--- config.mk ---
export PLATFORM = asap7
export DESIGN_NAME = div_share_ctrl
export DESIGN_NICKNAME = d
export VERILOG_FILES = /design/src/rtl/div_share_ctrl_pkg.sv /design/src/rtl/div_share_ctrl_rr_arbiter.sv /design/src/rtl/div_share_ctrl.sv
export SDC_FILE = /design/constraint.sdc
export NUM_CORES = 1
export LEC_CHECK = 0
export BUFFER_PORTS_ARGS = -buffer_cell BUFx2_ASAP7_75t_R
export CAP_MARGIN = 20
export CORE_MARGIN = 2.5
export CORE_UTILIZATION = 40
export CORNER = BC
export DETAILED_ROUTE_END_ITERATION = 8
export MAX_ROUTING_LAYER = M5
export PLACE_DENSITY = 0.71
export RECOVER_POWER = 100
export SLEW_MARGIN = 15
export SYNTH_ARGS = -nofsm -noshare
export SYNTH_HDL_FRONTEND = slang
export SYNTH_SLANG_ARGS = --single-unit
--- constraint.sdc ---
# times in ps, capacitances in fF
create_clock -name clk -period 381 [get_ports clk]
set_input_delay 76.2 -clock clk [delete_from_list [all_inputs] [get_ports clk]]
set_output_delay 76.2 -clock clk [all_outputs]
set_load 5 [all_outputs]
--- src/rtl/div_share_ctrl_pkg.sv ---
// div_share_ctrl_pkg: shared FSM encoding and defaults for the shared-divider sequencer.
package div_share_ctrl_pkg;
  localparam int DEF_W = 16;
  localparam int DEF_NREQ = 4;
  localparam logic [63:0] DIV0_Q = '1;
  typedef enum logic [1:0] {S_IDLE, S_LAUNCH, S_WAIT, S_RESP} state_t;
endpackage

--- src/rtl/div_share_ctrl_rr_arbiter.sv ---
// rr_arbiter: combinational round-robin pick of the first requester at or after ptr.
module rr_arbiter
  import div_share_ctrl_pkg::*;
#(
  parameter int NREQ = DEF_NREQ,
  parameter int IDW = $clog2(NREQ)
) (
  input  logic [NREQ-1:0] req,
  input  logic [IDW-1:0]  ptr,
  output logic [NREQ-1:0] gnt,
  output logic [IDW-1:0]  id,
  output logic            any
);
  int j;
  always_comb begin
    gnt = '0;
    id = '0;
    any = 1'b0;
    j = 0;
    for (int k = 0; k < NREQ; k++) begin
      j = int'(ptr) + k;
      j = (j >= NREQ) ? j - NREQ : j;
      if (!any && req[j]) begin
        any = 1'b1;
        gnt[j] = 1'b1;
        id = IDW'(j);
      end
    end
  end
endmodule

--- src/rtl/div_share_ctrl.sv ---
// div_share_ctrl: round-robin sequencer sharing one multicycle divider among NREQ requesters.
module div_share_ctrl
  import div_share_ctrl_pkg::*;
#(
  parameter int W = DEF_W,
  parameter int NREQ = DEF_NREQ,
  parameter int IDW = $clog2(NREQ),
  parameter int TMO = W + 8
) (
  input  logic            clk,
  input  logic            rst,
  input  logic [NREQ-1:0] req_valid,
  input  logic [NREQ*W-1:0] req_dividend,
  input  logic [NREQ*W-1:0] req_divisor,
  output logic [NREQ-1:0] req_ready,
  output logic            rsp_valid,
  output logic [IDW-1:0]  rsp_id,
  output logic [W-1:0]    rsp_quotient,
  output logic [W-1:0]    rsp_remainder,
  output logic            rsp_err,
  output logic [W-1:0]    div_dividend,
  output logic [W-1:0]    div_divisor,
  output logic            div_init,
  output logic            div_rst,
  input  logic [W-1:0]    div_quotient,
  input  logic [W-1:0]    div_remainder,
  input  logic            div_valid,
  input  logic            div_busy
);
  localparam int CW = $clog2(TMO + 1);
  state_t state, state_nx;
  logic [IDW-1:0] rr_ptr, gid, id_q;
  logic [NREQ-1:0] gnt;
  logic [W-1:0] a_q, b_q, sel_a, sel_b;
  logic [CW-1:0] cnt;
  logic [1:0] rst_sr;
  logic tmo_rst, any, can_grant, acc, div0, tmo_hit;
  rr_arbiter #(.NREQ(NREQ), .IDW(IDW)) u_arb (
    .req(req_valid),
    .ptr(rr_ptr),
    .gnt(gnt),
    .id(gid),
    .any(any)
  );
  // rst_sr keeps the divider flushed for two edges after reset release
  always_comb begin
    sel_a = req_dividend[int'(gid)*W +: W];
    sel_b = req_divisor[int'(gid)*W +: W];
    div0 = sel_b == '0;
    can_grant = state == S_IDLE && !rst_sr[1];
    req_ready = can_grant ? gnt : '0;
    acc = can_grant && any;
    tmo_hit = state == S_WAIT && !div_valid && cnt == CW'(TMO - 1);
    div_init = state == S_LAUNCH && !div_busy;
    rsp_valid = state == S_RESP;
    div_rst = rst_sr[1] | tmo_rst;
    div_dividend = a_q;
    div_divisor = b_q;
  end
  always_comb begin
    state_nx = state;
    case (state)
      S_IDLE:   state_nx = acc ? (div0 ? S_RESP : S_LAUNCH) : S_IDLE;
      S_LAUNCH: state_nx = div_busy ? S_LAUNCH : S_WAIT;
      S_WAIT:   state_nx = (div_valid || tmo_hit) ? S_RESP : S_WAIT;
      default:  state_nx = S_IDLE;
    endcase
  end
  always_ff @(posedge clk or negedge rst) begin
    if (!rst) state <= S_IDLE;
    else state <= state_nx;
  end
  always_ff @(posedge clk or negedge rst) begin
    if (!rst) begin
      rr_ptr <= '0;
      id_q <= '0;
      a_q <= '0;
      b_q <= '0;
      cnt <= '0;
      rst_sr <= 2'b11;
      tmo_rst <= 1'b0;
      rsp_id <= '0;
      rsp_quotient <= '0;
      rsp_remainder <= '0;
      rsp_err <= 1'b0;
    end else begin
      rst_sr <= {rst_sr[0], 1'b0};
      tmo_rst <= tmo_hit;
      cnt <= (state == S_WAIT) ? cnt + 1'b1 : '0;
      if (acc) begin
        a_q <= sel_a;
        b_q <= sel_b;
        id_q <= gid;
      end
      if (acc && div0) begin
        rsp_id <= gid;
        rsp_quotient <= DIV0_Q[W-1:0];
        rsp_remainder <= sel_a;
        rsp_err <= 1'b1;
      end
      if (state == S_WAIT && div_valid) begin
        rsp_id <= id_q;
        rsp_quotient <= div_quotient;
        rsp_remainder <= div_remainder;
        rsp_err <= 1'b0;
      end
      if (tmo_hit) begin
        rsp_id <= id_q;
        rsp_quotient <= '0;
        rsp_remainder <= '0;
        rsp_err <= 1'b1;
      end
      if (state == S_RESP) rr_ptr <= (id_q == IDW'(NREQ - 1)) ? '0 : id_q + 1'b1;
    end
  end
endmodule

==> impl_metrics.env, run 1 <==
export IMPL_status="completed"
export IMPL_synth_cell_type_count=34
export IMPL_p_int_uw=1327
export IMPL_pin_count=242
export IMPL_crit_fanout=19
export IMPL_power_share_clock_pct=9.3
export IMPL_finalClockSkew_ps=3.079
export IMPL_hpwl_um=2228
export IMPL_place_congestion=0.5694
export IMPL_die_area_sq_um=398.7
export IMPL_grtUsageTotal_pct=10.09
export IMPL_p_seq_share_pct=25.8
export IMPL_place_ws_ps=12.70
export IMPL_portBuffers=241
export IMPL_highest_layer="M5"
export IMPL_fin_crit_sh_pct=94.78
export IMPL_finalHoldViolations=0
export IMPL_swShare_pct=43.81
export IMPL_syn_avg_cell_area_sq_um=0.1376
export IMPL_cp_arrival_ps=396
export IMPL_crit_type="reg -> reg"
export IMPL_cts_resized_gates=0
export IMPL_num_rows=54
export IMPL_htreeDepth=3
export IMPL_routedWlPerCell_um=2.519
export IMPL_wl_um=2675
export IMPL_ctsHoldBuffers=0
export IMPL_diodes=0
export IMPL_tightestPinTransition_ps=169.7
export IMPL_grt_pass1_wl_um=3921
export IMPL_start_util_pct=41.24
export IMPL_setup_viol=0
export IMPL_drcViolationCount=0
export IMPL_clock_fmax_mhz=2769
export IMPL_ff2ff_setup_slack_ps=20
export IMPL_required_ps=416
export IMPL_yosys_most_used_dff="DFFASRHQNx1"
export IMPL_ys_ff_latch=81
export IMPL_combPwrFrac_pct=64.9
export IMPL_clock_sinks=81
export IMPL_vias=7351
export IMPL_stdcell_count=1062
export IMPL_antenna_left=0
export IMPL_grt_setup_unrepaired="no"
export IMPL_clk_latency_ps=48
export IMPL_async_flop_share_pct=100.0
export IMPL_grt_max_degree=43
export IMPL_gr_total_overflow=0
export IMPL_startpoint_type="flop"
export IMPL_m4_length_um=385
export IMPL_seq_area_frac_synth_pct=34.27
export IMPL_cp_end_kind="flop"
export IMPL_peakVddDrop_uv=5121
export IMPL_ys_warn_count=1
export IMPL_fin_crit_ps=361.1
export IMPL_p_switching_uw=1035
export IMPL_drv_slew=0
export IMPL_postLayoutSetupSlackWorst_ps=19.89
export IMPL_cp_num_buf_inv=2
export IMPL_dp_cells=1047
export IMPL_cp_slowest_cell="DFFASRHQNx1"
export IMPL_critPathMaxStageDelay_ps=65
export IMPL_cts_buffers=9
export IMPL_die_width_um=19.97
export IMPL_fin_nets=1118
export IMPL_vias_per_cell=6.922
export IMPL_core_area_sq_um=217.3
export IMPL_tns_ps=0
export IMPL_max_cap_violations=0
export IMPL_grt_pass1_vias=6660
export IMPL_fillers=1159
export IMPL_die_y_um=19.97
export IMPL_clk_pin_slew_ps=19
export IMPL_dr_wl_m3_um=1124
export IMPL_p_leak_uw=0.05693
export IMPL_crit_family="compound AO/OA/AOI/OAI gates"
export IMPL_cts_setup_buffers=0
export IMPL_drt_iter0_drc=263
export IMPL_wl_m2_um=989
export IMPL_synthCells=651
export IMPL_hold_class="reg -> reg"
export IMPL_slew_headroom_pct=46.97
export IMPL_powerDensity_nw_per_um2=20960
export IMPL_drive_above_1_share_pct=53.14
export IMPL_cts_buffer_depth=2
export IMPL_critical_path_cell_chain="INVx2 -> OA211x2 -> OAI21x1 -> BUFx2 -> AND3x1 -> OR4x1 -> OR5x1 -> OA33x2 -> AOI21x1"
export IMPL_syn_area_sq_um=89.61
export IMPL_syn2layout_area_growth_pct=25.76
export IMPL_dr_pass1_iters=4
export IMPL_cts_tree="done"
export IMPL_cts_root_buffer="BUFx4"
power groups by stage:
stage	clock network [uW]	registers [uW]	logic (uW)
after floorplan	0	601	1280
after global placement	0	616	1540
after detailed placement	0	619	1550
after CTS	219	609	1550
after global routing	230	616	1600
final	220	609	1530
sequential cells by signal, summed over array words and instances (netlist names), 5 cells and up:
register / count
rsp_quotient: 16
rsp_remainder: 16
div_divisor: 16
cnt: 5
div_dividend: 16
final cells by class:
type                    count  area [sq um]  share of cell area [%]
clock buffers              12         1.502                   1.333
clock inverters             3        0.2770                  0.2458
well taps                 108         3.149                   2.795
tie cells                  82         3.587                   3.183
multi-input cells         425         49.88                   44.26
inverters                  84         3.689                   3.273
flip-flops and latches     81         30.71                   27.25
repair buffers            267         19.90                   17.66
cells in the final DEF, fill, tap and decap left out, types with 27 or more instances in the layout:
cell,Yosys,layout
OA31x2,34,34
OR3x1,28,28
INVx1,83,83
TIEHIx1,1,81
BUFx2,43,249
OA211x2,33,33
AO211x2,28,28
AND2x2,80,80
OA21x2,37,37
DFFASRHQNx1,81,81
AO21x1,56,56
AND3x1,27,27
worst register-to-register path, stage delays in order (launching register included):
cell and delay (ps):
DFFASRHQNx1 65, INVx2 18, OA211x2 36, OAI21x1 13, BUFx2 38, AND3x1 26, OR4x1 35, OR5x1 40
OA33x2 53, AOI21x1 24
stage by stage:
stage | area [sq um] | power, uW | hold slack (ps) | util (%)
floorplan | 93.11 | 1878 | 30.83 | -
global placement | 111.1 | 2155 | 30.97 | 51.13
detailed placement | 111.1 | 2168 | 31.62 | 51.13
CTS | 112.9 | 2379 | 31.73 | 51.95
global route | 112.7 | 2444 | 32.35 | 51.86
finish | 112.7 | 2362 | 31.17 | 51.86
path summary, 6_finish.rpt:
check | cells past startpoint | start | endpoint
hold / removal | 1 | rst_sr[0] | rst_sr[1]
setup / recovery | 9 | rr_ptr[1] | rsp_quotient[10]
hold reg to reg | 1 | rst_sr[0] | rst_sr[1]
setup reg to reg | 9 | rr_ptr[1] | rsp_quotient[10]
max in group asynchronous | 2 | rst | rsp_quotient[13]
min in group asynchronous | 1 | rst | rsp_remainder[12]
Yosys cell counts, types with 3 or more instances:
library cell  number  share of area, %
INVx1             83               4.1
DFFASRHQNx1       81                34
AND2x2            80               7.8
AO21x1            56               5.5
BUFx2             43               3.5
OA21x2            37               4.2
OA31x2            34               8.3
OA211x2           33               4.3
AO211x2           28               7.3
OR3x1             28               2.7
AND3x1            27               2.6
OAI21x1           19               2.5
AND4x1            18               2.1
AOI21x1           17               2.2
NAND2x1           13               1.3
BUFx6f             9               1.5
AO22x1             6              0.88
BUFx3              6              0.59
OR5x1              6              0.78
OR2x2              5              0.49
NOR2x1             3              0.29
NOR3x1             3              0.54
XOR2x2             3              0.54
routing by layer:
| layer | up-vias | GRT usage, % |
|---|---|---|
| M4 | 134 | 4.513 |
| M5 | 0 | 3.438 |
| M1 | 2792 | - |
| M7 | - | - |
| M6 | 0 | - |
| M2 | 3908 | 16.90 |
| M3 | 517 | 13.53 |
cells by family after synthesis:
group	Yosys count	share of synthesized area, %
AO/OA/AOI/OAI	236	36.14
XOR/XNOR	3	0.5369
buffers and inverters	143	9.958
flip-flops	81	34.27
other	2	0.09762
AND/OR/NAND/NOR	186	19.00
No activity file was read; power rests on OpenSTA's default activity.
==> run 2: changes to the inputs <==
--- a/config.mk
+++ b/config.mk
@@ -11,7 +11,6 @@
 export CORE_UTILIZATION = 40
 export CORNER = BC
 export DETAILED_ROUTE_END_ITERATION = 8
-export MAX_ROUTING_LAYER = M5
 export PLACE_DENSITY = 0.71
 export RECOVER_POWER = 100
 export SLEW_MARGIN = 15
==> constraint.sdc (replaced) <==
# times in ps, capacitances in fF
create_clock -name clk -period 381 [get_ports clk]
set_input_delay 76.2 -clock clk [delete_from_list [all_inputs] [get_ports clk]]
set_output_delay 76.2 -clock clk [all_outputs]
set_load 1 [all_outputs]
==> impl_metrics.env, run 2 (synthesis results as in run 1) <==
export IMPL_register_area_sq_um=30.71
export IMPL_vias_per_cell=6.973
export IMPL_clk_pin_slew_ps=19
export IMPL_stdcell_count=1061
export IMPL_setup_viol=0
export IMPL_grt_setup_unrepaired="no"
export IMPL_dr_pass1_iters=4
export IMPL_clock_fmax_mhz=2776
export IMPL_cts_buffers=9
export IMPL_finalHoldViolations=0
export IMPL_wl_um=2652
export IMPL_drv_slew=0
export IMPL_antenna_left=0
export IMPL_syn2layout_area_growth_pct=25.64
export IMPL_tightestPinTransition_ps=164.8
export IMPL_cp_arrival_ps=393
export IMPL_gr_total_overflow=0
export IMPL_clock_sinks=81
export IMPL_required_ps=414
export IMPL_cts_root_buffer="BUFx4"
export IMPL_powerDensity_nw_per_um2=19050
export IMPL_status="completed"
export IMPL_postLayoutSetupSlackWorst_ps=20.77
export IMPL_reg2reg_depth=9
export IMPL_crit_fanout=17
export IMPL_multi_input_area_sq_um=49.88
export IMPL_final_util_pct=51.81
export IMPL_num_rows=54
export IMPL_crit_reg2reg_launch="rr_ptr[1]"
export IMPL_drive_above_1_share_pct=53.10
export IMPL_drt_iter0_drc=319
export IMPL_fin_nets=1118
export IMPL_crit_type="reg -> reg"
export IMPL_tns_ps=0
export IMPL_clk_latency_ps=48
export IMPL_fillers=1220
export IMPL_place_congestion=0.5425
export IMPL_grt_pass1_wl_um=3888
export IMPL_finalClockSkew_ps=3.308
export IMPL_critical_path_cell_chain="INVx2 -> OA211x2 -> BUFx2 -> OA211x2 -> AO211x2 -> AO22x1 -> OR5x1 -> OA33x2 -> AOI21x1"
export IMPL_core_area_sq_um=217.3
export IMPL_cts_tree="done"
export IMPL_fin_crit_ps=360.2
export IMPL_grt_max_degree=43
export IMPL_routedWlPerCell_um=2.500
export IMPL_whs_path_depth=1
export IMPL_dp_cells=1047
export IMPL_layout_commonest_cell="BUFx2"
export IMPL_critPathMaxStageDelay_ps=65
export IMPL_min_from="rst_sr[0]"
export IMPL_cts_buffer_depth=2
export IMPL_drcViolationCount=0
export IMPL_die_width_um=19.97
export IMPL_cpMostUsedCell="OA211x2"
export IMPL_hpwl_um=2214
export IMPL_finalPower_uw=2145
export IMPL_start_util_pct=41.24
export IMPL_cp_end_kind="flop"
export IMPL_peakVddDrop_uv=4429
export IMPL_max_cap_violations=0
export IMPL_ctsHoldBuffers=0
export IMPL_slew_headroom_pct=48.50
export IMPL_vias=7398
export IMPL_startpoint_type="flop"
export IMPL_cp_slowest_cell="DFFASRHQNx1"
export IMPL_htreeDepth=3
export IMPL_portBuffers=241
export IMPL_pin_count=242
export IMPL_grt_pass1_vias=6744
export IMPL_fin_crit_sh_pct=94.55
export IMPL_place_ws_ps=13.07
export IMPL_diodes=0
export IMPL_cts_setup_buffers=0
export IMPL_hold_class="reg -> reg"
export IMPL_die_y_um=19.97
export IMPL_cts_resized_gates=0
export IMPL_worstSetupStartpoint="rr_ptr[1]"
export IMPL_die_area_sq_um=398.7
export IMPL_p_leak_uw=0.05687
export IMPL_layout_common_cells="249 x BUFx2, 83 x INVx1, 81 x DFFASRHQNx1, 81 x TIEHIx1, 80 x AND2x2"
export IMPL_grtUsageTotal_pct=7.670
run 2: cell count changes in the layout (fill, tap and decap cells not counted), sizes merged:
cell	before	now
BUF	279	278
run 2: layout make-up:
cell class,instances,share of cell area (%)
multi-input cells,425,44.30
repair buffers,267,17.68
well taps,108,2.797
clock inverters,3,0.2590
inverters,84,3.276
tie cells,82,3.186
clock buffers,11,1.230
flip-flops and latches,81,27.27
run 2: power breakdown:
| group | total [uW] | internal [uW] | switching [uW] | leakage [uW] |
|---|---|---|---|---|
| Sequential | 608 | 525 | 82.6 | 0.00947 |
| Clock | 213 | 97.6 | 115 | 0.00137 |
| Combinational | 1320 | 693 | 631 | 0.0460 |
run 2: final timing paths:
kind | to | slack, ps
max | rsp_quotient[11] | 21
max in group asynchronous | div_divisor[0] | 234
min in group asynchronous | rsp_remainder[13] | 46
min reg2reg | rst_sr[1] | 31
min | rst_sr[1] | 31
max reg2reg | rsp_quotient[11] | 21
run 2: critical path, delay by kind of cell, from the launching register on:
kind	cells	cell delay, ps
flops	1	65
compound gates	6	183
buf+inv	2	49
simple gates	1	36
run 2: per-layer routing:
layer | part of all wire [%] | GRT usage (%) | routed length [um]
M7 | 0 | 0 | 0
M6 | 0 | 0 | 0
M5 | 7.6 | 4.038 | 201
M4 | 17 | 5.471 | 461
M3 | 40 | 12.83 | 1074
M2 | 35 | 15.88 | 916
run 2: per-stage QoR:
stage / hold WS (ps) / instance area, sq um
floorplan: 30.83 / 93.11
global placement: 30.98 / 111.1
detailed placement: 31.33 / 111.1
CTS: 31.41 / 112.8
global route: 32.34 / 112.6
finish: 31.09 / 112.6
